### src/rtl/shared_reg_pkg.sv
// Shared definitions for the round-robin shared-register write arbiter.
package shared_reg_pkg;

  // Arbiter FSM states.
  typedef enum logic [1:0] {
    StIdle   = 2'd0,
    StGrant  = 2'd1,
    StCommit = 2'd2
  } state_e;

  // Width of the committed-write counter.
  localparam int unsigned COUNT_W = 16;

  // Bits needed to index n requesters (never less than one bit).
  function automatic int unsigned idx_width(input int unsigned n);
    return (n > 32'd1) ? int'($clog2(n)) : 32'd1;
  endfunction

endpackage

### src/rtl/rr_picker.sv
// Combinational round-robin search: first set req bit at or after ptr, wrapping.
module rr_picker #(
  parameter int unsigned NUM_REQ = 4,
  parameter int unsigned IDX_W   = 2
) (
  input  logic [NUM_REQ-1:0] req,
  input  logic [IDX_W-1:0]   ptr,
  output logic               found,
  output logic [IDX_W-1:0]   winner
);

  // Scan from the farthest offset down so the nearest requester after ptr wins.
  always_comb begin
    found  = |req;
    winner = '0;
    for (int i = int'(NUM_REQ) - 1; i >= 0; i--) begin
      if (req[(int'(ptr) + i) % int'(NUM_REQ)]) begin
        winner = IDX_W'((int'(ptr) + i) % int'(NUM_REQ));
      end
    end
  end

endmodule

### src/rtl/shared_reg_arbiter.sv
// Round-robin write arbiter sharing one WIDTH-bit register between NUM_REQ requesters.
module shared_reg_arbiter
  import shared_reg_pkg::*;
#(
  parameter int unsigned NUM_REQ = 4,
  parameter int unsigned WIDTH   = 8
) (
  input  logic                           clock,
  input  logic                           reset,
  input  logic [NUM_REQ-1:0]             req,
  input  logic [NUM_REQ*WIDTH-1:0]       wdata,
  input  logic                           clear,
  output logic [NUM_REQ-1:0]             grant,
  output logic [NUM_REQ-1:0]             ack,
  output logic [WIDTH-1:0]               q,
  output logic [idx_width(NUM_REQ)-1:0]  owner,
  output logic                           busy,
  output logic [COUNT_W-1:0]             write_count
);

  localparam int unsigned IDX_W = idx_width(NUM_REQ);
  localparam logic [NUM_REQ-1:0] ReqOne = {{(NUM_REQ-1){1'b0}}, 1'b1};
  localparam logic [IDX_W-1:0] LastIdx = IDX_W'(NUM_REQ - 1);

  state_e               state_q, state_d;
  logic [IDX_W-1:0]     ptr_q, ptr_d;
  logic [IDX_W-1:0]     win_q, win_d;
  logic [NUM_REQ-1:0]   grant_q, grant_d;
  logic [NUM_REQ-1:0]   ack_q, ack_d;
  logic [WIDTH-1:0]     data_q, data_d;
  logic [IDX_W-1:0]     owner_q, owner_d;
  logic [COUNT_W-1:0]   count_q;
  logic                 count_en;

  logic                 pick_found;
  logic [IDX_W-1:0]     pick_winner;
  logic [WIDTH-1:0]     slice [NUM_REQ];
  logic                 win_req;
  logic                 commit;

  for (genvar i = 0; i < int'(NUM_REQ); i++) begin : g_slice
    assign slice[i] = wdata[i*WIDTH +: WIDTH];
  end

  rr_picker #(
    .NUM_REQ (NUM_REQ),
    .IDX_W   (IDX_W)
  ) u_picker (
    .req    (req),
    .ptr    (ptr_q),
    .found  (pick_found),
    .winner (pick_winner)
  );

  // Granted requester still holding its request; clear aborts a pending commit.
  assign win_req = req[win_q];
  assign commit  = (state_q == StGrant) && win_req && !clear;

  // State register.
  always_ff @(posedge clock or posedge reset) begin
    if (reset) begin
      state_q <= StIdle;
    end else begin
      state_q <= state_d;
    end
  end

  // Next-state logic: IDLE -> GRANT on any request, GRANT -> COMMIT or back to IDLE.
  always_comb begin
    state_d = state_q;
    unique case (state_q)
      StIdle:   if (pick_found) state_d = StGrant;
      StGrant:  state_d = commit ? StCommit : StIdle;
      StCommit: state_d = StIdle;
      default:  state_d = StIdle;
    endcase
  end

  // Next values of the registered outputs and bookkeeping registers.
  always_comb begin
    grant_d  = '0;
    ack_d    = '0;
    win_d    = win_q;
    ptr_d    = ptr_q;
    owner_d  = owner_q;
    data_d   = data_q;
    count_en = 1'b0;
    if ((state_q == StIdle) && pick_found) begin
      grant_d = ReqOne << pick_winner;
      win_d   = pick_winner;
    end
    if (commit) begin
      ack_d    = ReqOne << win_q;
      data_d   = slice[win_q];
      owner_d  = win_q;
      count_en = 1'b1;
      ptr_d    = (win_q == LastIdx) ? '0 : win_q + 1'b1;
    end
    // Clear always wins over a same-edge commit of the data.
    if (clear) data_d = '0;
  end

  // Datapath and bookkeeping registers.
  always_ff @(posedge clock or posedge reset) begin
    if (reset) begin
      ptr_q   <= '0;
      win_q   <= '0;
      grant_q <= '0;
      ack_q   <= '0;
      data_q  <= '0;
      owner_q <= '0;
      count_q <= '0;
    end else begin
      ptr_q   <= ptr_d;
      win_q   <= win_d;
      grant_q <= grant_d;
      ack_q   <= ack_d;
      data_q  <= data_d;
      owner_q <= owner_d;
      if (count_en) count_q <= count_q + 1'b1;
    end
  end

  assign grant       = grant_q;
  assign ack         = ack_q;
  assign q           = data_q;
  assign owner       = owner_q;
  assign busy        = (state_q != StIdle);
  assign write_count = count_q;

endmodule
### config.mk
export PLATFORM = asap7
export DESIGN_NAME = shared_reg_arbiter
export DESIGN_NICKNAME = d
export VERILOG_FILES = /design/src/rtl/shared_reg_pkg.sv /design/src/rtl/rr_picker.sv /design/src/rtl/shared_reg_arbiter.sv
export SDC_FILE = /design/constraint.sdc
export NUM_CORES = 1
export LEC_CHECK = 0
export BUFFER_PORTS_ARGS = -buffer_cell BUFx4_ASAP7_75t_R
export CAP_MARGIN = 15
export CORE_ASPECT_RATIO = 0.7
export CORE_MARGIN = 2
export CORE_UTILIZATION = 53
export CORNER = TC
export DETAILED_ROUTE_END_ITERATION = 8
export PLACE_DENSITY_LB_ADDON = 0.15
export REMOVE_ABC_BUFFERS = 1
export SYNTH_ARGS = -nofsm -noshare
export SYNTH_HDL_FRONTEND = slang
export SYNTH_SLANG_ARGS = --single-unit
### constraint.sdc
# times in ps, capacitances in fF
create_clock -name clock -period 300 [get_ports clock]
set_input_delay 60 -clock clock [delete_from_list [all_inputs] [get_ports clock]]
set_output_delay 60 -clock clock [all_outputs]
set_load 10 [all_outputs]
=== Word level (Yosys, flattened, before mapping) ===
Index checks and enable logic that the tools add are counted.

* Word-level logic and storage cells: 68
* Input bits: 39
* Output and inout bits: 35
* Register bits: 40

* Equality and inequality tests: 3
* Reductions and logical operators: 11
* Magnitude comparators: 6
* Shift-type cells: 2
* Add/subtract/negate cells: 5
* Muxes and demuxes: 29
* Bitwise logic cells: 4

{| class="wikitable"
|+ Operators by type and width
! kind !! number
|-
| 8-bit two-way mux || 4
|-
| 16-bit by 1-bit adder with 16-bit output (second input constant) || 1
|-
| 8-bit binary-select mux with 2-bit select || 1
|-
| 2-bit two-way mux || 7
|-
| 3-bit by 4-bit < comparator with 1-bit output (second input constant) || 3
|-
| 1-bit binary-select mux with 2-bit select || 5
|-
| 1-bit two-way mux || 9
|-
| 4-bit two-way mux || 2
|-
| 1-bit by 2-bit << shifter with 4-bit output (first input constant) || 2
|-
| 2-bit by 3-bit < comparator with 1-bit output (second input constant) || 2
|-
| 2-bit OR reduction || 3
|-
| 2-bit by 1-bit adder with 2-bit output (second input constant) || 2
|-
| 2-bit adder (second input constant) || 2
|-
| 2-bit case mux with 2 select lines || 1
|-
| 2-bit nonzero test || 2
|-
| 4-bit OR reduction || 1
|-
| 1-bit AND (first input constant) || 3
|-
| 3-bit greater-or-equal comparator (second input constant) || 1
|-
| 1-bit logical AND || 3
|-
| 2-bit NOT with 3-bit output || 1
|-
| 2-bit by 1-bit == test with 1-bit output (second input constant) || 1
|-
| 2-bit == test (second input constant) || 1
|-
| 2-bit zero test || 1
|-
| 2-bit inequality test (second input constant) || 1
|-
| 1-bit zero test || 1
|}

=== Depth between registers and ports, before layout ===
Gate-level depths: netlist (run 1).

* Depth in word-level cells: 12
* Gate-level depth with buffers: 9
* Depth with buffers taken out: 6

=== Modules after synthesis ===
Synthesis (run 1) repeated with hierarchy kept, for this count alone.

* Cells, all modules: 243
* Area total of the unflattened synthesis: 32.834 um^2

{| class="wikitable"
|+ Modules (own cells, without submodules)
! module !! cells an instance !! sequential area each (um^2) !! area each (um^2) !! times used
|-
| shared_reg_arbiter || 229 || 15.163 || 31.551 || 1
|-
| rr_picker || 14 || 0.000 || 1.283 || 1
|}

=== Least setup slack after synthesis (run 1) ===
OpenSTA, ideal clock, no wires.

* Kind: register to register
* Start point: register count_q[6] (netlist: write_count[6])
* End point: register count_q[15] (netlist: write_count[15])
* Slack: 23.2 ps
* Cell stages (with the launch flop): 6
* Period minus slack after synthesis: 276.8 ps
* Library setup time: 26.2 ps
* Data required time: 273.8 ps
* Buffers on the path: 0
* Arrival time: 250.6 ps
* Path through: DFFASRHQNx1 -> OR3x1 -> OR3x1 -> OR3x1 -> OR5x1 -> XNOR2x1

* Cells in the longest elaborated chain, start to end: 1

{| class="wikitable"
|+ Ends and longest elaborated chain
! item !! RTL line !! source
|-
| start: declaration || shared_reg_arbiter.sv:32 || <nowiki>logic [COUNT_W-1:0] count_q;</nowiki>
|-
| start signal: assignment || shared_reg_arbiter.sv:120 || <nowiki>if (count_en) count_q <= count_q + 1'b1;</nowiki>
|-
| 16-bit by 1-bit adder with 16-bit output || shared_reg_arbiter.sv:120 ||
|}

No other way between the ends.
A chain may end at the register's enable or synchronous reset.

=== Worst setup path in the final report (run 1) ===
* Start point: register win_q[0]
* End point: register count_q[5] (netlist: write_count[5])

* Cells in the longest elaborated chain, start to end: 5

{| class="wikitable"
|+ Ends and longest elaborated chain
! item !! RTL line !! source
|-
| start: declaration || shared_reg_arbiter.sv:27 || <nowiki>logic [IDX_W-1:0] win_q, win_d;</nowiki>
|-
| start signal: assignment || shared_reg_arbiter.sv:115 || <nowiki>win_q <= win_d;</nowiki>
|-
| 1-bit binary-select mux with 2-bit select || shared_reg_arbiter.sv:56 || <nowiki>assign win_req = req[win_q];</nowiki>
|-
| 1-bit two-way mux (not written as such) || shared_reg_arbiter.sv:56 ||
|-
| 1-bit logical AND (2 in series) || shared_reg_arbiter.sv:57 || <nowiki>assign commit = (state_q == StGrant) && win_req && !clear;</nowiki>
|-
| 1-bit two-way mux || shared_reg_arbiter.sv:92 || <nowiki>if (commit) begin</nowiki>
|}

No other way between the ends. The select of a mux whose other input is x is not followed.

==> impl_metrics.yaml, run 1 <==
outcome:
  outcome: "complete, no violations"
critical_path:
  timing.critical_path.max_delay_family: "simple AND/OR/NAND/NOR gates"
  path_buf_inv: 2
  setup.worst_path.start_class: "flip-flop"
  reg2reg_depth: 7
  critical-path-max-stage-delay_ps: 65
  worst-path-max-fanout: 15
  worst-setup-path-type: "reg -> reg"
  required_ps: 341
  reg2reg_from: "win_q[0]$_DFFE_PP0P_"
  timing.critical_path.mode_cell: "BUFx6f"
  reg2reg_slack_ps: 11
  worst_path_max_delay_cell: "DFFASRHQNx1"
  cp-end-kind: "flip-flop"
  timing.rr.end: "write_count[5]$_DFFE_PP0P_"
  critical_path.cell_chain: "BUFx6f -> NAND2x2 -> OA211x2 -> OR3x2 -> BUFx6f -> OR4x1 -> XNOR2x2"
  critical_path_arrival_ps: 330
cts:
  cts_tree: "built"
  cts-htree-levels: 2
  clk_root_buffer_cell: "BUFx2"
  clk-insertion-delay-late_ps: 55
  ctsLongestPathBuffers: 2
  clk_transition_reported_paths_ps: 40
  clock_sinks: 40
  cts_made_buffers: 5
global_route:
  grt_overflow: 0
  largest_net_degree_at_the_start_of_global_routing: 27
  vias_in_the_first_global_route: 2192
  grt_first_pass_wirelength_um: 1110
  global_routing_usage_summed_across_all_routing_layers_pct: 6.09
synthesis:
  post_synth_main_area_contributors: "DFFASRHQNx1, AO21x1, AND2x2, INVx1, XNOR2x2"
  synth.yosys.warnings: 1
  syn_area_per_cell_um2: 0.140
  ys_async_sr_fraction_pct: 100
  synth_flop_cell: "DFFASRHQNx1"
  syn_inst: 230
  post-synth-top-count-cell: "INVx1"
  yosysTopAreaCellShare_pct: 47.2
  synthDominantAreaCellType: "DFFASRHQNx1"
  synth.ff_latch_count: 40
  ys_seq_area_share_pct: 47.2
  synth.cell_area_um2: 32.1
  synthTopCellsByCount: "INVx1, DFFASRHQNx1, AO21x1"
  netlist-cell-type-count: 26
final_layout:
  areaGrowthSynthToFinish_pct: 35.8
  final_layout_size_suffix_gt1_share_pct: 43.3
  final_util_pct: 76.1
  final_design_area_no_fill_um2: 43.7
  design.final.nets: 391
  antenna-diode-count: 0
  filler_cell_count: 321
placed_design:
  finalWeightedCongestion: 0.544
  place.port_buffers: 73
  place_hpwl_um: 575
  place_area_um2: 42.8
floorplan:
  core_region_um2: 57.3
  die_height_um: 10.5
  floorplan.die_area_um2: 140
  placement_rows: 23
  boundaryPins: 74
  floorplan.die.width_um: 13.3
  floorplan.initialDensity_pct: 56.0
run:
  max_cap_viol_count: 0
timing:
  finalSetupTns_ps: 0
  post-route-period-util_pct: 96.4
  final-hold-violation-count: 0
  hold_slack_ps: 33.3
  report.final.setup_viol: 0
  clock_skew_ps: 6.13
  rsz0062_at_grt: "false"
  worst_slew_margin_rel_pct: 59.7
  fmax_mhz: 3460
  finalCriticalPeriod_ps: 289
  worst_pin_slew_ps: 129
  drv_slew: 0
pwr:
  totalPowerFinal_mw: 0.911
  cellLeakagePower_nw: 32.5
  power_density_nw_per_um2: 20900
  vdd_drop_max_mv: 10.2
routing:
  dr_total_vias: 2449
  ant_nets: 0
  detailedRoute.firstIterationViolations: 114
  drt_wl_total_um: 700
  avgRoutedWirePerCell_um: 1.75
  post-route-drc-count: 0
  detailedRoute.firstPassIterationCount: 4
  avgViaCountPerCell: 6.14
worst_hold_path:
  worstHoldPathType: "in -> async"
[state kept, by name, summed over array words and instances (netlist names)]
register and flops:
q 8, state_q 2, ptr_q 2, write_count 16, win_q 2, grant 4, ack 4, owner 2
[area by class of cell]
class / count / area (um^2) / share of cell area (%)
Clock buffer: 6 / 0.539 / 1.24
Multi-Input combinational cell: 134 / 13.9 / 31.8
Clock inverter: 2 / 0.175 / 0.401
Inverter: 44 / 1.95 / 4.48
Timing Repair Buffer: 87 / 8.85 / 20.3
Tie cell: 40 / 1.75 / 4.01
Tap cell: 46 / 1.34 / 3.07
Sequential cell: 40 / 15.2 / 34.7
[placed cells by master (no fill, tap or decap), types with 2 or more instances in the layout]
master / netlist / final
DFFASRHQNx1: 40 / 40
BUFx2: 7 / 5
NOR3x1: 2 / 2
XNOR2x1: 5 / 5
BUFx4: 0 / 73
NAND2x1: 6 / 6
OR2x2: 8 / 8
OR4x1: 8 / 8
OR5x1: 2 / 2
INVx1: 42 / 42
AOI21x1: 2 / 2
AND2x2: 23 / 23
OA21x2: 5 / 5
NOR2x1: 3 / 3
BUFx3: 0 / 11
AOI22x1: 2 / 2
XNOR2x2: 8 / 8
OA211x2: 10 / 10
BUFx6f: 4 / 3
AND3x1: 5 / 5
INVx2: 2 / 2
OAI21x1: 3 / 3
AO21x1: 28 / 28
AO221x1: 2 / 2
TIEHIx1: 1 / 40
OR3x1: 10 / 10
[worst reg2reg max path: cells and delay by family, from the launching register on]
kind / cells / stage delay, ps
compound gates: 1 / 36
xor+xnor: 1 / 30
buf+inv: 2 / 51
flops: 1 / 65
simple gates: 3 / 94
[through the flow]
step / instances / worst slack [ps]
floorplan: 258 / -60.7
global placement: 390 / 11.0
detailed placement: 390 / 6.79
CTS: 398 / 2.30
global route: 399 / 6.78
finish: 399 / 10.8
[power by group]
part / internal, mW / leakage [nW] / switching [mW]
logic: 0.240 / 25.1 / 0.342
clock network: 0.0317 / 0.784 / 0.0539
registers: 0.210 / 6.66 / 0.0328
total: 0.483 / 32.5 / 0.429
[metal layers]
layer  track usage [%]  vias up  routed length, um
M7                   0        -                  0
M6                   0        0                  0
M5                2.96        0                 56
M4                2.28       57                 79
M3                10.9      192                305
M2                13.9     1263                258
M1                   -      937                  -
[worst max path at each step]
stage | startpoint | end | slack (ps) | cells after the start
3_5_place_dp | win_q[0]$_DFFE_PP0P_ | write_count[15]$_DFFE_PP0P_ | 7 | 6
6_report | win_q[0]$_DFFE_PP0P_ | write_count[5]$_DFFE_PP0P_ | 11 | 7
2_1_floorplan | win_q[1]$_DFFE_PP0P_ | q[0]$_DFFE_PP0P_ | -61 | 6
4_1_cts | win_q[0]$_DFFE_PP0P_ | write_count[12]$_DFFE_PP0P_ | 2 | 6
3_3_place_gp | win_q[0]$_DFFE_PP0P_ | write_count[15]$_DFFE_PP0P_ | 11 | 6
5_1_grt | win_q[0]$_DFFE_PP0P_ | write_count[12]$_DFFE_PP0P_ | 7 | 7
[what timing repair did]
action                     in CTS  in global routing
hold buffers                    0                  0
setup buffers                   0                  1
gates resized for setup         0                  0
setup endpoints to repair       0                  5
[cell families after synthesis]
group / count (synthesis) / synth area share [%]
simple gates: 69 / 20.0
buf+inv: 55 / 9.48
compound gates: 52 / 16.5
flops: 40 / 47.2
xor+xnor: 13 / 6.72
other cells: 1 / 0.136
Power figures use the tool's default switching activity.
==> run 2, diff against run 1 <==
--- a/config.mk
+++ b/config.mk
@@ -5,11 +5,12 @@
 export SDC_FILE = /design/constraint.sdc
 export NUM_CORES = 1
 export LEC_CHECK = 0
+export ABC_AREA = 1
 export BUFFER_PORTS_ARGS = -buffer_cell BUFx4_ASAP7_75t_R
 export CAP_MARGIN = 15
 export CORE_ASPECT_RATIO = 0.7
 export CORE_MARGIN = 2
-export CORE_UTILIZATION = 53
+export CORE_UTILIZATION = 55
 export CORNER = TC
 export DETAILED_ROUTE_END_ITERATION = 8
 export PLACE_DENSITY_LB_ADDON = 0.15
==> run 2 against run 1 <==
Cell count grew 21%. Sequential share of layout area shrank 5.6 points. Sequential cell count is the same. Count of clock-buffer cells in the layout grew 1. Clock power grew 19%. Core utilization grew 0.93 points. Synthesized area grew 21%. Synthesized cell count grew 30%. Register-to-register slack gained 3 ps. Cell area grew 19%.
==> impl_metrics.yaml, run 2 <==
pwr:
  pwr-share-comb_pct: 67.5
  power.sequential.fraction_pct: 21.6
  cellLeakagePower_nw: 41.0
  swShare_pct: 51.5
  p_clk_share_pct: 10.9
  switching_power_mw: 0.482
  power.internal_mw: 0.453
  power_density_nw_per_um2: 18000
  vdd_drop_max_mv: 8.61
critical_path:
  reg2reg_from: "ptr_q[0]$_DFFE_PP0P_"
  cp-end-kind: "flip-flop"
  required_ps: 336
  crit_start: "ptr_q[0]$_DFFE_PP0P_"
  worst-path-max-fanout: 5
  worst-setup-path-type: "reg -> reg"
  critical_path_arrival_ps: 322
  setup.worst_path.start_class: "flip-flop"
outcome:
  outcome: "complete, no violations"
routing:
  detailedRoute.firstIterationViolations: 73
  post-route-drc-count: 0
  drt_wl_total_um: 896
  avgViaCountPerCell: 6.30
  dr_total_vias: 3051
  ant_nets: 0
  detailedRoute.firstPassIterationCount: 2
  avgRoutedWirePerCell_um: 1.85
synthesis:
  post-synth-top-count-cell: "INVx1"
  synth.cell_area_um2: 39.0
  synthDominantAreaCellType: "DFFASRHQNx1"
  ys_async_sr_fraction_pct: 100
  synth.ff_latch_count: 40
  yosysTopAreaCellShare_pct: 38.8
  ys_seq_area_share_pct: 38.8
  synth_flop_cell: "DFFASRHQNx1"
  syn_area_per_cell_um2: 0.131
  synth.yosys.warnings: 1
  netlist-cell-type-count: 24
  syn_inst: 299
  post_synth_main_area_contributors: "DFFASRHQNx1, OAI21x1, NAND2x1, NOR2x1, INVx1"
  synthTopCellsByCount: "INVx1, NAND2x1, DFFASRHQNx1, OAI21x1, NOR2x1"
global_route:
  grt_overflow: 0
  global_routing_usage_summed_across_all_routing_layers_pct: 6.86
  grt_first_pass_wirelength_um: 1380
  largest_net_degree_at_the_start_of_global_routing: 41
  vias_in_the_first_global_route: 2650
cts:
  clk-insertion-delay-late_ps: 56
  cts_tree: "built"
  clk_transition_reported_paths_ps: 43
  clock_sinks: 40
  clk_root_buffer_cell: "BUFx2"
  ctsLongestPathBuffers: 2
  cts_made_buffers: 5
  cts-hold-fix-buffers: 0
  cts-htree-levels: 2
timing:
  final-hold-violation-count: 0
  report.final.setup_viol: 0
  finalCriticalPeriod_ps: 286
  fmax_mhz: 3490
  drv_slew: 0
  worst_pin_slew_ps: 129
  clock_skew_ps: 6.00
  post-route-period-util_pct: 95.4
  finalSetupTns_ps: 0
  rsz0062_at_grt: "false"
  worst_slew_margin_rel_pct: 59.6
  layout_setup_ws_ps: 13.8
final_layout:
  layout.cells.most_common_list: "BUFx4, INVx1, NAND2x1"
  antenna-diode-count: 0
  fin_cells: 484
  design.final.nets: 472
  largest_reg_flops: 16
  layout.cells.most_common: "BUFx4"
  areaGrowthSynthToFinish_pct: 33.1
  filler_cell_count: 366
  final_layout_size_suffix_gt1_share_pct: 31.6
floorplan:
  core_region_um2: 67.4
  floorplan.initialDensity_pct: 57.9
  placement_rows: 25
  boundaryPins: 74
  floorplan.die.width_um: 14.1
  floorplan.die_area_um2: 155
  die_height_um: 11.0
worst_hold_path:
  worstHoldPathType: "in -> reg"
  hold_path_startpoint: "clear"
placed_design:
  finalWeightedCongestion: 0.575
  placed_cells_incl_taps: 468
  place_hpwl_um: 719
  place.port_buffers: 73
  dpl_worst_slack_ps: 7.33
run:
  max_cap_viol_count: 0
run 2: cell count changes in the layout (fill, tap and decap cells not counted), moves of 8 or more:
cell,change
OA211x2,-10
AND2x2,-11
NAND2x1,+39
OAI21x1,+37
NOR2x1,+29
BUFx3,+10
XOR2x2,+11
AOI21x1,+11
AO22x1,+14
AO21x1,-23
XNOR2x2,-8
run 2: path summary, 6_finish.rpt:
check | to | slack, ps | cells past startpoint
max | grant[0]$_DFF_PP0_ | 14 | 10
min | write_count[7]$_DFFE_PP0P_ | 38 | 3
max reg2reg | grant[0]$_DFF_PP0_ | 14 | 10
min reg2reg | write_count[4]$_DFFE_PP0P_ | 54 | 1
max in group asynchronous | q[0]$_DFFE_PP0P_ | 215 | 3
min in group asynchronous | grant[1]$_DFF_PP0_ | 46 | 3
run 2: worst max-delay path: stages, from the launching register on:
cell,delay (ps)
DFFASRHQNx1,80
BUFx6f,29
XOR2x2,39
INVx1,11
NOR2x1,16
NOR2x1,17
AOI21x1,16
NAND2x1,14
NAND2x2,20
INVx1,13
NOR2x1,12
run 2: cells by family after synthesis:
family	share of synthesized area, %
and+or+nand+nor	26.7
xor gates and xnor gates	4.52
DFF	38.8
other	0.112
buffers and inverters	8.11
AOI/OAI and AO/OA	21.7
run 2: power groups by stage:
| stage | Combinational (mW) | Sequential (mW) | Clock, mW |
|---|---|---|---|
| global route | 0.660 | 0.204 | 0.108 |
| global placement | 0.598 | 0.206 | 0 |
| detailed placement | 0.603 | 0.207 | 0 |
| CTS | 0.604 | 0.202 | 0.102 |
| floorplan | 0.439 | 0.218 | 0 |
| finish | 0.632 | 0.202 | 0.102 |
run 2: layout make-up:
class | instances | area [um^2] | area share [%]
clock inverter | 1 | 0.102 | 0.196
timing repair buffer | 97 | 9.65 | 18.6
tie | 40 | 1.75 | 3.37
tap | 50 | 1.46 | 2.81
clock buffer | 7 | 0.773 | 1.49
inverter | 52 | 2.35 | 4.52
multi-input combinational | 197 | 20.7 | 39.9
sequential | 40 | 15.2 | 29.2
run 2: metrics by stage:
stage / area (um^2) / util [%] / hold WS [ps] / total power, mW
global route: 52.0 / 77.1 / 35.6 / 0.972
global placement: 50.3 / 74.6 / 56.6 / 0.805
floorplan: 39.9 / - / 54.9 / 0.657
CTS: 51.2 / 75.9 / 39.1 / 0.909
finish: 52.0 / 77.1 / 38.5 / 0.936
detailed placement: 50.3 / 74.6 / 56.5 / 0.810
run 2: routing by layer:
layer  GRT usage [%]  wire (um)  vias to the layer above
M7                 0          0                        -
M6                 0          0                        0
M5              1.83         36                        0
M4              3.85        138                       41
M3              12.1        391                      238
M2              16.0        329                     1599
M1                 -          -                     1173
run 2: what timing repair did:
item,in CTS,in global routing
resized for setup,0,3
setup endpoints to repair,0,9
setup buffers,0,7
==> run 3, diff against run 2 <==
--- a/config.mk
+++ b/config.mk
@@ -17,4 +17,6 @@
 export REMOVE_ABC_BUFFERS = 1
 export SYNTH_ARGS = -nofsm -noshare
 export SYNTH_HDL_FRONTEND = slang
+export SYNTH_HIERARCHICAL = 1
+export SYNTH_MINIMUM_KEEP_SIZE = 0
 export SYNTH_SLANG_ARGS = --single-unit
==> run 3 against run 2 <==
Count of clock-buffer cells in the layout rose by 1. Via count fell by 2.7%. First-iteration DRC count fell by 21%. Clock power rose by 7%. Sequential share of layout area rose by 0.12 points. Non-clock buffer count fell by 15. Synthesized area rose by 3.8%. Combinational power fell by 5.5%. Global-route usage barely moved. Register-to-register slack barely moved. Synthesized cell count rose by 1.3%.
==> impl_metrics.yaml, run 3 <==
outcome:
  outcome: "complete, no violations"
synthesis:
  netlist-cell-type-count: 27
  synth_flop_cell: "DFFASRHQNx1"
  ys_seq_area_share_pct: 37.4
  yosysTopAreaCellShare_pct: 37.4
  synthTopCellsByCount: "INVx1, NOR2x1, DFFASRHQNx1, OAI21x1, NAND2x1"
  post_synth_main_area_contributors: "DFFASRHQNx1, OAI21x1, NOR2x1, NAND2x1, XOR2x2"
  post-synth-top-count-cell: "INVx1"
  synth.ff_latch_count: 40
  synthDominantAreaCellType: "DFFASRHQNx1"
  ys_async_sr_fraction_pct: 100
  synth.cell_area_um2: 40.5
  syn_inst: 303
  syn_area_per_cell_um2: 0.134
  synth.yosys.warnings: 33
run:
  max_cap_viol_count: 0
timing:
  worst_slew_margin_rel_pct: 60.1
  rsz0062_at_grt: "false"
  finalCriticalPeriod_ps: 285
  finalSetupTns_ps: 0
  clock_skew_ps: 4.53
  report.final.setup_viol: 0
  post-route-period-util_pct: 95.1
  worst_pin_slew_ps: 128
  drv_slew: 0
  final-hold-violation-count: 0
  hold_slack_ps: 38.1
  layout_setup_ws_ps: 14.7
  fmax_mhz: 3510
critical_path:
  worst_path_max_delay_cell: "DFFASRHQNx1"
  worst-setup-path-type: "reg -> reg"
  crit_start: "win_q[0]$_DFFE_PP0P_"
  critical-path-max-stage-delay_ps: 90
  critical_path.cell_chain: "INVx4 -> NAND2x1 -> AOI21x1 -> OAI21x1 -> BUFx6f -> NOR2x1 -> XOR2x2"
  reg2reg_from: "win_q[0]$_DFFE_PP0P_"
  setup.worst_path.start_class: "flip-flop"
  worst-path-max-fanout: 14
  required_ps: 340
  cp-end-kind: "flip-flop"
  critical_path_arrival_ps: 325
floorplan:
  placement_rows: 25
  floorplan.die_area_um2: 159
  core_region_um2: 68.5
  die_height_um: 11.2
  floorplan.initialDensity_pct: 59.1
  floorplan.die.width_um: 14.3
  boundaryPins: 74
placed_design:
  place_area_um2: 50.8
  place_hpwl_um: 756
  dpl_worst_slack_ps: 13.3
  finalWeightedCongestion: 0.562
  place.port_buffers: 73
routing:
  drt_wl_total_um: 918
  dr_total_vias: 2969
  avgViaCountPerCell: 6.30
  detailedRoute.firstIterationViolations: 58
  avgRoutedWirePerCell_um: 1.95
  detailedRoute.firstPassIterationCount: 3
  ant_nets: 0
  post-route-drc-count: 0
final_layout:
  multiInputGateArea_um2: 21.6
  final_design_area_no_fill_um2: 51.8
  largest_reg_flops: 16
  layout.cells.most_common: "BUFx4"
  areaGrowthSynthToFinish_pct: 27.8
  layout.cells.most_common_list: "BUFx4, INVx1, NOR2x1"
  antenna-diode-count: 0
  layout.area.seq_um2: 15.2
  design.final.nets: 459
  filler_cell_count: 358
  final_layout_size_suffix_gt1_share_pct: 29.5
cts:
  clock_sinks: 40
  cts-htree-levels: 2
  clk-insertion-delay-late_ps: 54
  ctsLongestPathBuffers: 2
  cts_made_buffers: 5
  clk_transition_reported_paths_ps: 37
  cts_tree: "built"
  clk_root_buffer_cell: "BUFx2"
global_route:
  global_routing_usage_summed_across_all_routing_layers_pct: 6.89
  grt_first_pass_wirelength_um: 1430
  vias_in_the_first_global_route: 2828
  largest_net_degree_at_the_start_of_global_routing: 41
  grt_overflow: 0
worst_hold_path:
  worstHoldPathType: "in -> reg"
  hold_path_startpoint: "clear"
pwr:
  cellLeakagePower_nw: 39.5
  vdd_drop_max_mv: 9.77
  power_density_nw_per_um2: 17500
## run 3: cell types whose count changed in the layout (fill, tap and decap cells not counted), sizes merged, moves of 4 or more
cell   before  now
NAND2      47   30
XOR2       11   15
AND4        4    0
NAND3       1   11
BUF       104   90
NOR2       34   50
AOI22       0    4
AOI21      13    6
## run 3: area by class of cell
cell class | instances | share of cell area [%]
inverter | 53 | 4.76
clock buffer | 8 | 1.83
multi-input combinational | 198 | 41.8
timing repair buffer | 82 | 16.1
sequential | 40 | 29.3
tie | 40 | 3.38
tap | 50 | 2.82
## run 3: per-layer routing
layer / GRT usage, % / part of all wire (%) / wire [um]
M7: 0 / 0 / 0
M6: 0 / 0 / 0
M5: 1.80 / 3.8 / 35
M4: 4.63 / 15 / 137
M3: 13.0 / 45 / 414
M2: 14.3 / 36 / 331
## run 3: through the flow
step                      utilization, %  cells  power [mW]
after floorplan                        -    331       0.666
after global placement              74.1    463       0.796
after detailed placement            74.1    463       0.804
after CTS                           75.5    471       0.909
after global routing                75.5    471       0.940
final                               75.5    471       0.908
## run 3: timing repair
| action | 4_1_cts | 5_1_grt |
|---|---|---|
| hold buffers | 0 | 0 |
| setup endpoints to repair | 0 | 4 |
| setup buffers | 0 | 0 |
| gates resized for setup | 0 | 2 |
## run 3: where the power goes
| group | total (mW) | leakage [nW] | switching (mW) | internal, mW |
|---|---|---|---|---|
| sequential | 0.202 | 6.03 | 0.0304 | 0.172 |
| clock | 0.109 | 1.19 | 0.0527 | 0.0559 |
| combinational | 0.597 | 32.3 | 0.393 | 0.204 |
| total | 0.908 | 39.5 | 0.476 | 0.432 |
## run 3: worst max-delay path: cells and delay by family (launching register included)
family	cells	cell delay (ps)
AOI/OAI and AO/OA	2	48
xor gates and xnor gates	1	34
buffers and inverters	2	56
DFF	1	90
and+or+nand+nor	2	35
## run 3: cell families (layout without fill, tap and decap cells)
group | Yosys count | in the layout | share of synthesized area [%]
buffers and inverters | 64 | 143 | 9.07
XOR/XNOR | 17 | 17 | 6.80
flip-flops | 40 | 40 | 37.4
AO/OA/AOI/OAI | 67 | 67 | 19.8
AND/OR/NAND/NOR | 114 | 114 | 26.8
other | 1 | 40 | 0.108
## run 3: worst paths after layout
path                            cells after the start                           to  slack [ps]
max in group asynchronous                           3             q[3]$_DFFE_PP0P_         216
worst min-delay path                                3   write_count[4]$_DFFE_PP0P_          38
min in group asynchronous                           3  write_count[12]$_DFFE_PP0P_          45
worst max register to register                      7   write_count[7]$_DFFE_PP0P_          15
worst max-delay path                                7   write_count[7]$_DFFE_PP0P_          15
worst min register to register                      3         owner[0]$_DFFE_PP0P_          64
